<file path="src/rtl/proc_mem_arb_pkg.sv">
`default_nettype none
// ============================================================================
//  Module      : proc_mem_arb_pkg
//  Description : Shared types for the processor/memory arbiter: requester
//                source IDs, default in-flight depth and the 4-byte memory
//                request/response message formats.
//  Revision    : 1.0  initial release
// ============================================================================
package proc_mem_arb_pkg;

  // Default number of memory requests allowed in flight at once.
  localparam int unsigned DEFAULT_NUM_INFLIGHT = 4;

  // Requester identity, carried in the tag queue to steer responses.
  typedef enum logic {
    SRC_IMEM = 1'b0,
    SRC_DMEM = 1'b1
  } src_e;

  typedef struct packed {
    logic [2:0]  typ;
    logic [7:0]  opaque;
    logic [31:0] addr;
    logic [1:0]  len;
    logic [31:0] data;
  } mem_req_4B_t;

  typedef struct packed {
    logic [2:0]  typ;
    logic [7:0]  opaque;
    logic [1:0]  test;
    logic [1:0]  len;
    logic [31:0] data;
  } mem_resp_4B_t;

endpackage
`default_nettype wire

</file>
<file path="src/rtl/proc_mem_arb_tagq.sv">
`default_nettype none
// ============================================================================
//  Module      : proc_mem_arb_tagq
//  Description : Circular-buffer FIFO of requester source IDs, one entry per
//                outstanding memory request. Pointers carry one extra wrap
//                bit so full and empty are distinguishable.
//  Ports       : clk, reset (async, active-low)
//                push / push_src   : enqueue a source ID
//                pop               : dequeue the head entry
//                head_src          : source ID at the head
//                full / empty      : occupancy flags
//  Revision    : 1.0  initial release
// ============================================================================
module proc_mem_arb_tagq
  import proc_mem_arb_pkg::*;
#(
  parameter int unsigned DEPTH = DEFAULT_NUM_INFLIGHT
) (
  input  logic clk,
  input  logic reset,
  input  logic push,
  input  src_e push_src,
  input  logic pop,
  output src_e head_src,
  output logic full,
  output logic empty
);

  localparam int unsigned     PTR_W   = $clog2(DEPTH);
  localparam logic [PTR_W:0]  PTR_ONE = 1;

  logic [PTR_W:0] r_wr_ptr;
  logic [PTR_W:0] r_rd_ptr;
  src_e           r_slots [DEPTH];

  // Storage needs no reset: entries are only read while the queue is non-empty.
  always_ff @(posedge clk) begin
    if (push) begin
      r_slots[r_wr_ptr[PTR_W-1:0]] <= push_src;
    end
  end

  always_ff @(posedge clk or negedge reset) begin
    if (!reset) begin
      r_wr_ptr <= '0;
      r_rd_ptr <= '0;
    end else begin
      if (push) r_wr_ptr <= r_wr_ptr + PTR_ONE;
      if (pop)  r_rd_ptr <= r_rd_ptr + PTR_ONE;
    end
  end

  // Same index with differing wrap bits means the writer has lapped the reader.
  assign empty    = (r_wr_ptr == r_rd_ptr);
  assign full     = (r_wr_ptr[PTR_W] != r_rd_ptr[PTR_W]) &&
                    (r_wr_ptr[PTR_W-1:0] == r_rd_ptr[PTR_W-1:0]);
  assign head_src = r_slots[r_rd_ptr[PTR_W-1:0]];

endmodule
`default_nettype wire

</file>
<file path="src/rtl/proc_mem_arbiter.sv">
`default_nettype none
// ============================================================================
//  Module      : proc_mem_arbiter
//  Description : Merges instruction-fetch and data request streams onto one
//                in-order memory port with round-robin arbitration, then
//                steers responses back using a queue of source tags. Fetch
//                responses can be squashed via imem_drop.
//  Ports       : clk, reset (async, active-low)
//                imem_req_*  / dmem_req_*  : requester val/rdy/msg inputs
//                mem_req_*                 : shared memory request port
//                mem_resp_*                : shared memory response port
//                imem_resp_* / dmem_resp_* : per-source response streams
//                imem_drop                 : squash one outstanding fetch
//  Revision    : 1.0  initial release
// ============================================================================
module proc_mem_arbiter
  import proc_mem_arb_pkg::*;
#(
  parameter int unsigned p_num_inflight = DEFAULT_NUM_INFLIGHT
) (
  input  logic         clk,
  input  logic         reset,

  input  logic         imem_req_val,
  output logic         imem_req_rdy,
  input  mem_req_4B_t  imem_req_msg,

  input  logic         dmem_req_val,
  output logic         dmem_req_rdy,
  input  mem_req_4B_t  dmem_req_msg,

  output logic         mem_req_val,
  input  logic         mem_req_rdy,
  output mem_req_4B_t  mem_req_msg,

  input  logic         mem_resp_val,
  output logic         mem_resp_rdy,
  input  mem_resp_4B_t mem_resp_msg,

  output logic         imem_resp_val,
  input  logic         imem_resp_rdy,
  output mem_resp_4B_t imem_resp_msg,

  output logic         dmem_resp_val,
  input  logic         dmem_resp_rdy,
  output mem_resp_4B_t dmem_resp_msg,

  input  logic         imem_drop
);

  localparam int unsigned       CNT_W   = $clog2(p_num_inflight + 1);
  localparam logic [CNT_W-1:0]  CNT_MAX = CNT_W'(p_num_inflight);
  localparam logic [CNT_W-1:0]  CNT_ONE = CNT_W'(1);

  src_e             r_last_grant;
  logic [CNT_W-1:0] r_drop_cnt;

  src_e w_grant;
  src_e w_head;
  logic w_full;
  logic w_empty;
  logic w_push;
  logic w_pop;
  logic w_discard;
  logic w_drop_consume;

  // ---------------------------------------------------------------- request
  // On a tie the requester that did not win last time is chosen.
  always_comb begin
    w_grant = SRC_IMEM;
    if (imem_req_val && dmem_req_val) begin
      w_grant = (r_last_grant == SRC_IMEM) ? SRC_DMEM : SRC_IMEM;
    end else if (dmem_req_val) begin
      w_grant = SRC_DMEM;
    end
  end

  // The reset term forces every handshake output low while reset is held,
  // independent of the (already cleared) queue flags.
  assign mem_req_val  = reset && !w_full &&
                        ((w_grant == SRC_DMEM) ? dmem_req_val : imem_req_val);
  assign imem_req_rdy = reset && !w_full && mem_req_rdy && (w_grant == SRC_IMEM);
  assign dmem_req_rdy = reset && !w_full && mem_req_rdy && (w_grant == SRC_DMEM);
  assign mem_req_msg  = (w_grant == SRC_DMEM) ? dmem_req_msg : imem_req_msg;

  assign w_push = mem_req_val && mem_req_rdy;

  always_ff @(posedge clk or negedge reset) begin
    if (!reset) begin
      r_last_grant <= SRC_IMEM;
    end else if (w_push) begin
      r_last_grant <= w_grant;
    end
  end

  // --------------------------------------------------------------- tag queue
  proc_mem_arb_tagq #(
    .DEPTH (p_num_inflight)
  ) u_tagq (
    .clk      (clk),
    .reset    (reset),
    .push     (w_push),
    .push_src (w_grant),
    .pop      (w_pop),
    .head_src (w_head),
    .full     (w_full),
    .empty    (w_empty)
  );

  // --------------------------------------------------------------- response
  // A fetch response is squashed if a drop is pending or arrives this cycle.
  assign w_discard = !w_empty && (w_head == SRC_IMEM) &&
                     ((r_drop_cnt != '0) || imem_drop);

  always_comb begin
    mem_resp_rdy  = 1'b0;
    imem_resp_val = 1'b0;
    dmem_resp_val = 1'b0;
    if (reset && !w_empty) begin
      if (w_head == SRC_DMEM) begin
        mem_resp_rdy  = dmem_resp_rdy;
        dmem_resp_val = mem_resp_val;
      end else if (w_discard) begin
        mem_resp_rdy  = 1'b1;
      end else begin
        mem_resp_rdy  = imem_resp_rdy;
        imem_resp_val = mem_resp_val;
      end
    end
  end

  assign imem_resp_msg = mem_resp_msg;
  assign dmem_resp_msg = mem_resp_msg;

  assign w_pop          = mem_resp_val && mem_resp_rdy;
  assign w_drop_consume = w_pop && w_discard;

  // A pulse arriving together with a discard cancels out, which also covers
  // the case of a pulse consumed directly while the counter is zero.
  always_ff @(posedge clk or negedge reset) begin
    if (!reset) begin
      r_drop_cnt <= '0;
    end else if (imem_drop && !w_drop_consume) begin
      if (r_drop_cnt != CNT_MAX) r_drop_cnt <= r_drop_cnt + CNT_ONE;
    end else if (w_drop_consume && !imem_drop) begin
      r_drop_cnt <= r_drop_cnt - CNT_ONE;
    end
  end

endmodule
`default_nettype wire

</file>
<file path="config.mk">
export PLATFORM = asap7
export DESIGN_NAME = proc_mem_arbiter
export DESIGN_NICKNAME = d
export VERILOG_FILES = /design/src/rtl/proc_mem_arb_pkg.sv /design/src/rtl/proc_mem_arb_tagq.sv /design/src/rtl/proc_mem_arbiter.sv
export SDC_FILE = /design/constraint.sdc
export NUM_CORES = 1
export LEC_CHECK = 0
export CAP_MARGIN = 30
export CELL_PAD_IN_SITES_DETAIL_PLACEMENT = 1
export CELL_PAD_IN_SITES_GLOBAL_PLACEMENT = 1
export CORE_ASPECT_RATIO = 0.7
export CORE_MARGIN = 1.5
export CORE_UTILIZATION = 30
export CORNER = WC
export CTS_CLUSTER_SIZE = 30
export DETAILED_ROUTE_END_ITERATION = 7
export DONT_BUFFER_PORTS = 1
export HOLD_SLACK_MARGIN = 15.0
export PLACE_DENSITY = 0.62
export SYNTH_ARGS = -nofsm -noshare
export SYNTH_HDL_FRONTEND = slang
export SYNTH_SLANG_ARGS = --single-unit
</file>
<file path="constraint.sdc">
# times in ps, capacitances in fF
create_clock -name clk -period 1684 [get_ports clk]
set_clock_uncertainty 20 [all_clocks]
set_input_delay 0 -clock clk [delete_from_list [all_inputs] [get_ports clk]]
set_output_delay 0 -clock clk [all_outputs]
set_load 2 [all_outputs]
</file>
# --- Word-level counts from Yosys, hierarchy flattened ---
# Memories as Yosys holds them, arrays and structs flattened.
# Cells that the tools add are included.
totals:
  mem_count: 1
  register_bits: 10
  input_bits: 210
  mem_bits_rw: 4
  output_inout_bits: 177
  elab_cells: 57
memory_table:
  columns: ["name", "words", "word_bits", "rd", "rd_ports_with_merged_regs", "write_ports", "line", "source"]
  rows:
  - ["u_tagq.r_slots", 4, 1, 1, 0, 1, "proc_mem_arb_tagq.sv:34", "src_e r_slots [DEPTH];"]
classes:
  muxes: 18
  add_sub_neg: 4
  eq_ne: 5
  reduce_logical: 23
  bitwise_logic: 2
ops:
  columns: ["op", "count"]
  rows:
  - ["$mux 77", 1]
  - ["$logic_and 1x1->1", 15]
  - ["$mux 1", 14]
  - ["$add 3x1->3 const B", 3]
  - ["$mux 3", 3]
  - ["$logic_not 1->1", 4]
  - ["$eq 3x3->1", 1]
  - ["$ne 3x3->1 const B", 1]
  - ["$reduce_bool 3->1", 1]
  - ["$sub 3x1->3 const B", 1]
  - ["$eq 2x2->1", 1]
  - ["$ne 2x1->1 const B", 1]
  - ["$not 1->1", 2]
  - ["$reduce_and 2->1", 1]
  - ["$reduce_bool 2->1", 1]
  - ["$logic_or 1x1->1", 1]
  - ["$ne 1x1->1", 1]

# --- Depth between registers and ports, before layout ---
# Gate-level depths: netlist (run 1).
depth:
  ltp_word: 13
  ltp_mapped: 11
  depth_no_buf: 10

# --- Cells and area by module ---
# Synthesis (run 1) repeated with hierarchy kept, for this count alone.
hier_totals:
  cells_unflattened: 375
  hier_area_um2: 36.217
by_module_without_submodules:
  columns: ["module", "cells_each", "area_each_um2", "n_inst", "seq_area_each_um2"]
  rows:
  - ["proc_mem_arbiter", 324, 28.868, 1, 1.516]
  - ["proc_mem_arb_tagq", 51, 7.348, 1, 3.441]

# --- Worst setup path before layout (run 1) ---
# No wires, ideal clock.
synth_timing:
  path_kind: "reg2reg"
  startpoint: "register u_tagq.r_rd_ptr[1]"
  endpoint: "register r_drop_cnt[1]"
  path_slack_ps: 1094.3
  t_arrival_ps: 535.2
  stages_incl_launch_ff: 11
  t_required_ps: 1629.5
  synth_period_minus_slack_ps: 589.7
  n_path_buf: 1
  cell_sequence: "DFFASRHQNx1 BUFx6f XOR2x2 OR3x1 AND3x1 NAND3x1 AND2x2 FAx1 AND5x1 AO21x1 AO21x1"
synth_between:
  elab_chain_cells: 13
  word_cells_on_any_way: 19
  cone_classes: "2 x eq/ne; 4 x mux; 1 x bitwise; 11 x reduce/logical; 1 x memory"
synth_rtl:
  columns: ["item", "line", "source"]
  rows:
  - ["start: declaration", "proc_mem_arb_tagq.sv:33", "logic [PTR_W:0] r_rd_ptr;"]
  - ["start signal: assignment", "proc_mem_arb_tagq.sv:49", "if (pop) r_rd_ptr <= r_rd_ptr + PTR_ONE;"]
  - ["$mem_v2 4x1 / $eq 3x3->1 (equally long branches)", null, null]
  - ["$not 1->1 / $logic_not 1->1 (equally long branches)", "proc_mem_arbiter.sv:112, proc_mem_arbiter.sv:119", null]
  - ["$logic_and 1x1->1 (2 in series)", "proc_mem_arbiter.sv:112", "assign w_discard = !w_empty && (w_head == SRC_IMEM) &&"]
  - ["$mux 1", "proc_mem_arbiter.sv:123", "end else if (w_discard) begin"]
  - ["$mux 1", "proc_mem_arbiter.sv:120", "if (w_head == SRC_DMEM) begin"]
  - ["$mux 1", "proc_mem_arbiter.sv:119", "if (reset && !w_empty) begin"]
  - ["$logic_and 1x1->1", "proc_mem_arbiter.sv:135", "assign w_pop = mem_resp_val && mem_resp_rdy;"]
  - ["$logic_and 1x1->1 (*)", "proc_mem_arbiter.sv:136", "assign w_drop_consume = w_pop && w_discard;"]
  - ["$logic_not 1->1", "proc_mem_arbiter.sv:143", "end else if (imem_drop && !w_drop_consume) begin"]
  - ["$logic_and 1x1->1", "proc_mem_arbiter.sv:143", null]
  - ["$ne 2x1->1 (no source line) / $reduce_bool 2->1 (equally long branches)", null, null]
  - ["$reduce_and 2->1 (no source line)", null, null]
  - ["end signal: assignment", "proc_mem_arbiter.sv:144", "if (r_drop_cnt != CNT_MAX) r_drop_cnt <= r_drop_cnt + CNT_ONE;"]
  - ["end signal: assignment", "proc_mem_arbiter.sv:146", "r_drop_cnt <= r_drop_cnt - CNT_ONE;"]
  - ["end: declaration", "proc_mem_arbiter.sv:56", "logic [CNT_W-1:0] r_drop_cnt;"]
# Mark *: on every way between the ends. The rest lies on a longest branch, timed or not.
# A chain may end at the register's enable or synchronous reset.

# --- Final worst setup path (run 1) ---
# Ends and elaborated chain as after synthesis.

==> summary.txt, run 1 <==
Setup path
  • CP Launch Point: u_tagq.r_rd_ptr[1]
  • Worst setup EP type: flip-flop
  • Crit-path most repeated cell: AO21x1
  • Crit path DAT: 700 ps
  • Critical Path, Cell by Cell: XOR2x2, OR3x1, AND3x1, NAND3x1, AND2x2, FAx1, AND5x1, AO21x1, AO21x1, BUFx2
  • Max Fanout on Critical Path: 7
  • CP required: 1709 ps
  • CP max stage delay: 135 ps
  • Crit-path slowest cell: DFFASRHQNx1
  • CP Class: reg2reg
  • R2R Path Start: u_tagq.r_rd_ptr[1]
  • Critical Path Start Type: flip-flop

CTS
  • Total CTS buffers: 3
  • Clock latency at the later pin of the worst-skew pair: 72 ps
  • Clock transition at path regs: 29 ps
  • CTS H-tree depth: 1
  • CTS sink cnt: 14
  • Clock Tree Buf Depth: 2
  • CTS tree: built
  • Post-CTS Setup Repair Bufs: 0
  • CTS Root Cell: BUFx4

Logic synthesis
  • Sequential share of the synthesized area: 0.139
  • Mapped cell area: 35.8 µm²
  • Top post-synthesis cells by area: BUFx2 (23%), AND2x2 (21%), AO21x1 (21%), DFFASRHQNx1 (11%), DFFHQNx1 (3.3%)
  • Synth Register Bits: 14
  • Syn Area/Cell: 0.0966 µm²
  • Post-synthesis cell type with the largest combined area: BUFx2
  • Top-area cell type share of the netlist area: 0.228
  • Distinct cells, synth: 30
  • YS warnings: 1
  • Syn Inst Count: 370

Timing
  • Highest Clock Rate: 1480 MHz
  • Final Hold Vio Count: 0
  • Worst slew margin: 0.142
  • Tmin final: 676 ps
  • Worst-Margin Slew: 274 ps
  • RSZ-0062 raised after global routing: false
  • Sum Neg Setup Slack: 0 ps
  • # setup viols final: 0
  • Tcrit/Tclk final: 0.401
  • Slew Limit Fails: 0

Power
  • Total power: 0.0840 mW
  • LEAKAGE: 443 nW
  • PwrDens: 2170 nW/µm²
  • Maximum VDD drop: 0.471 mV

Die
  • Core area: 116 µm²
  • Row cnt: 33
  • Initial Util: 0.308
  • Die area: 195 µm²
  • Die width: 16.0 µm
  • Die Y: 12.1 µm
  • Io pins: 387

Job
  • Max_cap viols: 0

Route
  • DRT Pass-1 Iters: 4
  • ANT nets after route: 0
  • Wire per inst: 3.73 µm
  • Final WL: 1.70 mm
  • DRC Markers: 0
  • Vias/cell: 7.40
  • Via count: 3368
  • Initial DRC count: 49

Global routing
  • Largest net degree at the start of global routing: 53
  • First-pass GRT wire length: 2.29 mm
  • Number of global-route vias before repair: 3362
  • Grt total ovfl: 0
  • Total Routing Usage GR: 0.0962

Hold path
  • Worst hold path type: in2out
  • Hold Startpoint: imem_req_msg[43]

Outcome
  • Status: finished, final reports clean

Finish
  • Diode count: 0
  • P&R area growth vs syn: 8.24%
  • Layout cell share with drive strength beyond 1: 0.602
  • Reg area: 4.96 µm²
  • Multi-input gate area: 21.6 µm²
  • Fillers: 757
  • Fin nets: 601

Placement
  • RePlAce Congestion: 0.547
  • PortBufs: 0
  • HPWL Detailed: 1.21 mm
## synthesized netlist by cell type, drive strengths merged
| cell type | number |
|---|---|
| BUF | 116 |
| AND2 | 84 |
| AO21 | 84 |
| INV | 11 |
| DFFASRHQN | 10 |
| NOR2 | 8 |
| AND3 | 6 |
| OR3 | 6 |
| NAND2 | 5 |
| OA211 | 5 |
| OA21 | 5 |
| XNOR2 | 5 |
| XOR2 | 5 |
| DFFHQN | 4 |
| AOI21 | 3 |
| AND5 | 2 |
| OAI21 | 2 |
| OR2 | 2 |
| AND4 | 1 |
| FA | 1 |
| NAND3 | 1 |
| OA31 | 1 |
| OAI22 | 1 |
| OR4 | 1 |
| TIEHI | 1 |
## routing by layer
layer	wire, µm	global-route usage	vias up
M6	0	0.00156	0
M4	321	0.0898	245
M5	259	0.0822	2
M7	0	0	-
M2	451	0.142	1523
M1	-	-	1135
M3	663	0.169	463
## logic make-up (layout without fill, tap and decap cells)
| kind of cell | after synthesis | after routing | synth area share |
|---|---|---|---|
| AO/OA/AOI/OAI | 101 | 101 | 0.263 |
| AND/OR/NAND/NOR | 116 | 116 | 0.290 |
| other | 1 | 10 | 0.00122 |
| buffers and inverters | 127 | 137 | 0.257 |
| adder cells (fa/ha/maj) | 1 | 1 | 0.00571 |
| XOR/XNOR | 10 | 10 | 0.0457 |
| flip-flops | 14 | 14 | 0.139 |
## final cells by class
type | instances | share of cell area
Inverter | 11 | 0.0124
Sequential cell | 14 | 0.128
Tap cell | 66 | 0.0497
Timing Repair Buffer | 122 | 0.230
Clock buffer | 4 | 0.0109
Tie cell | 10 | 0.0113
Multi-Input combinational cell | 228 | 0.558
## power by group
| group | internal (mW) | switching [mW] |
|---|---|---|
| registers | 0.0143 | 0.00531 |
| clock network | 0.00335 | 0.00271 |
| logic | 0.0284 | 0.0295 |
| total | 0.0460 | 0.0375 |
## cell usage in the layout, fill, tap and decap left out, types with 2 or more instances in the layout
master	Yosys	layout
XNOR2x1	2	2
NOR2x1	8	8
AO21x1	84	84
OA211x2	5	5
XOR2x2	5	5
OAI21x1	2	2
BUFx2	112	122
AND3x1	5	5
TIEHIx1	1	10
NAND2x1	5	5
DFFHQNx1	4	4
OR3x1	5	5
BUFx4	0	3
INVx1	11	11
XNOR2x2	3	3
DFFASRHQNx1	10	10
OA21x2	5	5
OR2x2	2	2
AND2x2	84	84
AND5x1	2	2
AOI21x1	3	3
## per-stage QoR
stage,hold WS [ps],instances,setup slack [ps],instance area (µm²),utilization
final,13.5,455,1008,38.7,0.334
after global routing,15.0,455,985,38.7,0.334
after CTS,-19.2,437,1012,37.4,0.322
after detailed placement,-47.9,332,1041,29.6,0.255
after global placement,-47.8,332,1051,29.6,0.255
after floorplan,-48.2,379,1094,36.1,-
## sequential cells by signal, indices dropped and copies added (netlist names)
register         flops
u_tagq.r_rd_ptr      3
r_last_grant         1
u_tagq.r_slots       4
r_drop_cnt           3
u_tagq.r_wr_ptr      3
## repair_timing
| item | 4_1_cts | 5_1_grt |
|---|---|---|
| resized for setup | 0 | 0 |
| hold buffers | 101 | 18 |
| hold endpoints to repair | 139 | 22 |
## final timing paths
check	to	slack [ps]	cells after the start
setup / recovery	r_drop_cnt[1]	1008	10
hold / removal	mem_req_msg[43]	14	1
setup reg to reg	r_drop_cnt[1]	1008	10
hold reg to reg	u_tagq.r_rd_ptr[2]	80	1
max in group asynchronous	u_tagq.r_wr_ptr[1]	1584	6
min in group asynchronous	u_tagq.r_rd_ptr[2]	31	6
## critical path: cells and delay by family (launching register included)
kind	cells	cell delay (ps)
compound gates	2	50
xor+xnor	1	68
fa+ha+maj	1	67
buf+inv	1	25
flops	1	135
simple gates	5	281
No activity file was read; power rests on OpenSTA's default activity.
==> run 2, diff against run 1 <==
Settings changed: ABC_AREA set to 1, PLACE_DENSITY 0.62 to 0.61.
Clock period 1684 ps to 650 ps, I/O delays scaled along.
==> summary.txt, run 2 <==
Logic synthesis
  • Sequential share of the synthesized area: 0.128
  • Most frequent cell after synthesis: BUFx2
  • YS warnings: 1
  • Synth Register Bits: 14
  • Syn Inst Count: 386
  • Largest family of logic cells by synthesized area: compound AO/OA/AOI/OAI gates
  • Asr flop ratio synth: 0.714
  • XOR/XNOR share of the synthesized area: 0.0454
  • Top post-synthesis cells by area: BUFx2 (24%), OA211x2 (23%), AO21x1 (18%), DFFASRHQNx1 (9.8%), XOR2x2 (3.3%)
  • Top-area cell type share of the netlist area: 0.238
  • Distinct cells, synth: 25
  • Adder-cell share of the synthesized area: 0.00525
  • Syn Area/Cell: 0.101 µm²
  • Post-synthesis simple-gate area fraction: 0.0960
  • Mapped cell area: 38.9 µm²
  • Post-synthesis cell type with the largest combined area: BUFx2
  • Complex-gate fraction of the synthesized area: 0.463
  • Main synth FF type: DFFASRHQNx1
  • Post-synth top cells: BUFx2 (127), AO21x1 (82), OA211x2 (77), INVx1 (16), NOR2x1 (13)

Timing
  • Sum Neg Setup Slack: 0 ps
  • Tmin final: 570 ps
  • Worst-Margin Slew: 289 ps
  • Highest Clock Rate: 1750 MHz
  • Final Hold Vio Count: 0
  • RSZ-0062 raised after global routing: false
  • # setup viols final: 0
  • Worst slew margin: 0.0984
  • Slew Limit Fails: 0
  • Tcrit/Tclk final: 0.877
  • WHS: 9.83 ps

Power
  • LEAKAGE: 439 nW
  • Internal: 0.124 mW
  • Sw Share: 0.488
  • Switching power: 0.118 mW
  • Clock power frac: 0.070
  • Comb pwr share: 0.722
  • Sequential power share: 0.208
  • PwrDens: 5880 nW/µm²
  • Maximum VDD drop: 1.87 mV
  • Total power: 0.243 mW

CTS
  • CTS H-tree depth: 1
  • Hold buffers post-CTS: 101
  • Post-CTS Setup Repair Bufs: 0
  • Total CTS buffers: 3
  • Clock transition at path regs: 28 ps
  • CTS sink cnt: 14
  • CTS Root Cell: BUFx4
  • Clock Tree Buf Depth: 2
  • Post-cts resize count: 0
  • CTS tree: built
  • Clock latency at the later pin of the worst-skew pair: 71 ps

Route
  • Vias/cell: 8.32
  • Routed wire length on M4: 331 µm
  • M3 WL: 627 µm
  • Final WL: 1.71 mm
  • DRC Markers: 0
  • Wire per inst: 3.71 µm
  • Wire length on M2: 481 µm
  • Via count: 3837
  • Initial DRC count: 99
  • ANT nets after route: 0
  • DRT Pass-1 Iters: 4

Setup path
  • Levels on crit path: 4
  • R2R depth: 11
  • CP max stage delay: 120 ps
  • Worst setup EP type: output pin
  • Critical path buffers and inverters: 2
  • Max Fanout on Critical Path: 55
  • Critical Path, Cell by Cell: INVx1, AO21x2, BUFx3, AO21x1
  • Cell family contributing the most delay on the critical path: compound AO/OA/AOI/OAI gates
  • Crit-path slowest cell: DFFASRHQNx1
  • CP required: 630 ps
  • CP Class: reg2out
  • Crit path DAT: 550 ps
  • Critical Path Start Type: flip-flop

Hold path
  • Worst hold path type: in2reg
  • Hold path cells: 3

Die
  • Core area: 124 µm²
  • Die Y: 12.5 µm
  • Io pins: 387
  • Die area: 208 µm²
  • Row cnt: 34
  • Initial Util: 0.312
  • Die width: 16.6 µm

Finish
  • Diode count: 0
  • Commonest non-fill, non-tap cell in the layout: BUFx2
  • P&R area growth vs syn: 6.38%
  • Design Area, Final: 41.3 µm²
  • Most frequent cells in the layout: BUFx2 (119), AO21x1 (81), OA211x2 (77), INVx1 (15), NOR2x1 (13)
  • Layout cell share with drive strength beyond 1: 0.578
  • Fin nets: 605
  • Max FFs per register: 4

Global routing
  • First-pass GRT wire length: 2.30 mm
  • Grt total ovfl: 0
  • Number of global-route vias before repair: 3613
  • Largest net degree at the start of global routing: 79
  • Total Routing Usage GR: 0.0886

Outcome
  • Status: finished, final reports clean

Placement
  • PortBufs: 0
  • Post-DP Area: 32.3 µm²
  • RePlAce Congestion: 0.549
  • HPWL Detailed: 1.15 mm

Job
  • Max_cap viols: 0
[run 2: cell types whose count changed after synthesis, sizes merged, moves of 5 or more]
cell,previous run,this run
AND2,84,4
BUF,116,127
INV,11,19
NAND2,5,12
NOR2,8,14
OA211,5,77
OAI21,2,7
[run 2: power by group through the flow]
stage / clock [mW] / combinational (mW) / sequential [mW]
3_5_place_dp: 0 / 0.152 / 0.0513
6_report: 0.0171 / 0.175 / 0.0506
3_3_place_gp: 0 / 0.150 / 0.0511
2_1_floorplan: 0 / 0.156 / 0.0492
5_1_grt: 0.0181 / 0.184 / 0.0515
4_1_cts: 0.0172 / 0.171 / 0.0506
[run 2: final cells by class]
type | instances | area [µm²]
tie | 10 | 0.437
sequential | 14 | 4.96
fill | 775 | 83.1
inverter | 19 | 0.933
multi-input combinational | 225 | 23.7
timing repair buffer | 121 | 8.85
clock buffer | 4 | 0.481
tap | 68 | 1.98
[run 2: worst reg2reg max path, stage delays in order (launching register included)]
cell and delay, ps:
DFFASRHQNx1 138, XOR2x2 65, NOR2x1 28, AOI21x1 28, NAND2x2 34, INVx2 16, AOI21x1 32, FAx1 48
XOR2x2 65, AOI21x1 19, NOR2x1 22, BUFx2 30
[run 2: cell families after synthesis]
logic type / Yosys count
XOR/XNOR: 11
AO/OA/AOI/OAI: 175
adder cells (fa/ha/maj): 1
AND/OR/NAND/NOR: 38
buffers and inverters: 146
flip-flops: 14
other: 1
[run 2: routing by layer]
layer,part of all wire,up-vias,track usage
M4,0.19,251,0.0826
M5,0.15,4,0.0591
M6,0.0058,0,0
M1,-,1273,-
M7,0,-,0
M2,0.28,1796,0.153
M3,0.37,513,0.149
[run 2: final timing paths]
kind	startpoint	endpoint	slack [ps]
max	r_last_grant	mem_req_msg[49]	80
min	imem_req_val	u_tagq.r_slots[0]	10
max reg2reg	u_tagq.r_rd_ptr[0]	r_drop_cnt[2]	81
min reg2reg	u_tagq.r_slots[3]	u_tagq.r_slots[3]	90
max in group asynchronous	reset	u_tagq.r_wr_ptr[0]	558
min in group asynchronous	reset	r_drop_cnt[2]	24
[run 2: through the flow]
step | setup WS [ps] | std cells | utilization
6_report | 79.8 | 461 | 0.332
5_1_grt | 61.5 | 461 | 0.332
4_1_cts | 82.7 | 444 | 0.322
3_5_place_dp | 115 | 339 | 0.259
3_3_place_gp | 126 | 339 | 0.259
2_1_floorplan | 142 | 395 | -
==> run 3, diff against run 2 <==
Settings changed: ABC_AREA 1 to 0, PLACE_DENSITY 0.61 to 0.62.
==> summary.txt, run 3 (same netlist as run 1, synthesis figures left out) <==
Outcome
  • Status: finished, final reports clean

Setup path
  • Critical path buffers and inverters: 1
  • Crit-path slowest cell: DFFASRHQNx1
  • Worst setup EP type: flip-flop
  • CP Class: reg2reg
  • Critical Path Start Type: flip-flop
  • CP max stage delay: 118 ps
  • Critical Path, Cell by Cell: XOR2x2, OR3x1, AND3x1, NAND3x1, AND2x2, FAx1, AND5x1, AO21x1, AO21x1, BUFx2
  • Max Fanout on Critical Path: 6
  • CP required: 672 ps
  • Cell family contributing the most delay on the critical path: simple AND/OR/NAND/NOR gates
  • Crit path DAT: 647 ps
  • Crit-path most repeated cell: AO21x1

CTS
  • Clock Tree Buf Depth: 2
  • CTS sink cnt: 14
  • Total CTS buffers: 3
  • CTS tree: built
  • Post-CTS Setup Repair Bufs: 0
  • CTS H-tree depth: 1
  • Clock transition at path regs: 28 ps
  • CTS Root Cell: BUFx4
  • Clock latency at the later pin of the worst-skew pair: 70 ps

Route
  • Via count: 3401
  • ANT nets after route: 0
  • Vias/cell: 7.38
  • DRT Pass-1 Iters: 3
  • Initial DRC count: 86
  • Wire per inst: 3.62 µm
  • DRC Markers: 0
  • Final WL: 1.67 mm

Finish
  • Max FFs per register: 4
  • P&R area growth vs syn: 9.83%
  • Diode count: 0
  • Commonest non-fill, non-tap cell in the layout: BUFx2
  • Most frequent cells in the layout: BUFx2 (127), AND2x2 (84), AO21x1 (84), INVx1 (11)
  • Layout cell share with drive strength beyond 1: 0.608
  • Fin nets: 607
  • Design Area, Final: 39.3 µm²

Die
  • Die Y: 12.1 µm
  • Core area: 116 µm²
  • Io pins: 387
  • Die width: 16.0 µm
  • Initial Util: 0.308
  • Row cnt: 33
  • Die area: 195 µm²

Global routing
  • Largest net degree at the start of global routing: 48
  • Total Routing Usage GR: 0.0943
  • First-pass GRT wire length: 2.23 mm
  • Grt total ovfl: 0
  • Number of global-route vias before repair: 3212

Job
  • Max_cap viols: 0

Placement
  • Post-DP Area: 30.0 µm²
  • HPWL Detailed: 1.22 mm
  • PortBufs: 0
  • RePlAce Congestion: 0.557

Power
  • Total power: 0.221 mW
  • Maximum VDD drop: 1.31 mV
  • LEAKAGE: 452 nW
  • PwrDens: 5630 nW/µm²

Timing
  • Tcrit/Tclk final: 0.962
  • Tmin final: 625 ps
  • Highest Clock Rate: 1600 MHz
  • Sum Neg Setup Slack: 0 ps
  • # setup viols final: 0
  • Worst slew margin: 0.257
  • Final Hold Vio Count: 0
  • Slew Limit Fails: 0
  • RSZ-0062 raised after global routing: false
  • Worst-Margin Slew: 238 ps

Hold path
  • Worst hold path type: in2out
## run 3: metrics by stage
step	hold WS (ps)	utilization	setup WS (ps)	instances
after global placement	-47.8	0.259	75.4	337
after detailed placement	-47.9	0.259	55.9	337
after floorplan	-48.2	-	60.3	379
final	13.6	0.339	24.6	461
after global routing	15.1	0.339	6.73	461
after CTS	-19.2	0.327	27.7	442
## run 3: layout make-up
cell class	count	area, µm²
fillers	772	76.7
multi-input cells	228	21.6
repair buffers	128	9.40
flip-flops and latches	14	4.96
well taps	66	1.92
clock buffers	4	0.481
inverters	11	0.481
tie cells	10	0.437
## run 3: report_power, final
part	switching [mW]	internal, mW	leakage (nW)
logic	0.0811	0.0757	407
clock network	0.00639	0.0105	8.25
registers	0.00971	0.0371	36.8
## run 3: repair_timing
action,in CTS,in global routing
hold buffers,101,19
endpoints found under the hold margin,142,24
gates resized for setup,0,0
## run 3: worst paths after layout
path                                     from            endpoint  slack, ps  cells past startpoint
max in group asynchronous               reset       r_drop_cnt[1]        548                      6
min in group asynchronous               reset  u_tagq.r_rd_ptr[2]         32                      6
setup / recovery           u_tagq.r_wr_ptr[0]       r_drop_cnt[1]         25                     10
hold reg to reg            u_tagq.r_rd_ptr[2]  u_tagq.r_rd_ptr[2]         80                      1
hold / removal               imem_req_msg[43]     mem_req_msg[43]         14                      1
setup reg to reg           u_tagq.r_wr_ptr[0]       r_drop_cnt[1]         25                     10
## run 3: worst reg2reg max path, stage by stage (launching register included)
cell and delay (ps):
DFFASRHQNx1 118, XOR2x2 58, OR3x1 49, AND3x1 49
NAND3x1 42, AND2x2 41, FAx1 74, AND5x1 72
AO21x1 27, AO21x1 23, BUFx2 25
## run 3: metal layers
layer,vias up,routed length (µm),track usage
M5,2,270,0.0852
M4,249,299,0.0861
M7,-,0,0
M3,460,625,0.158
M1,1146,-,-
M2,1544,474,0.146
M6,0,0,0.00156
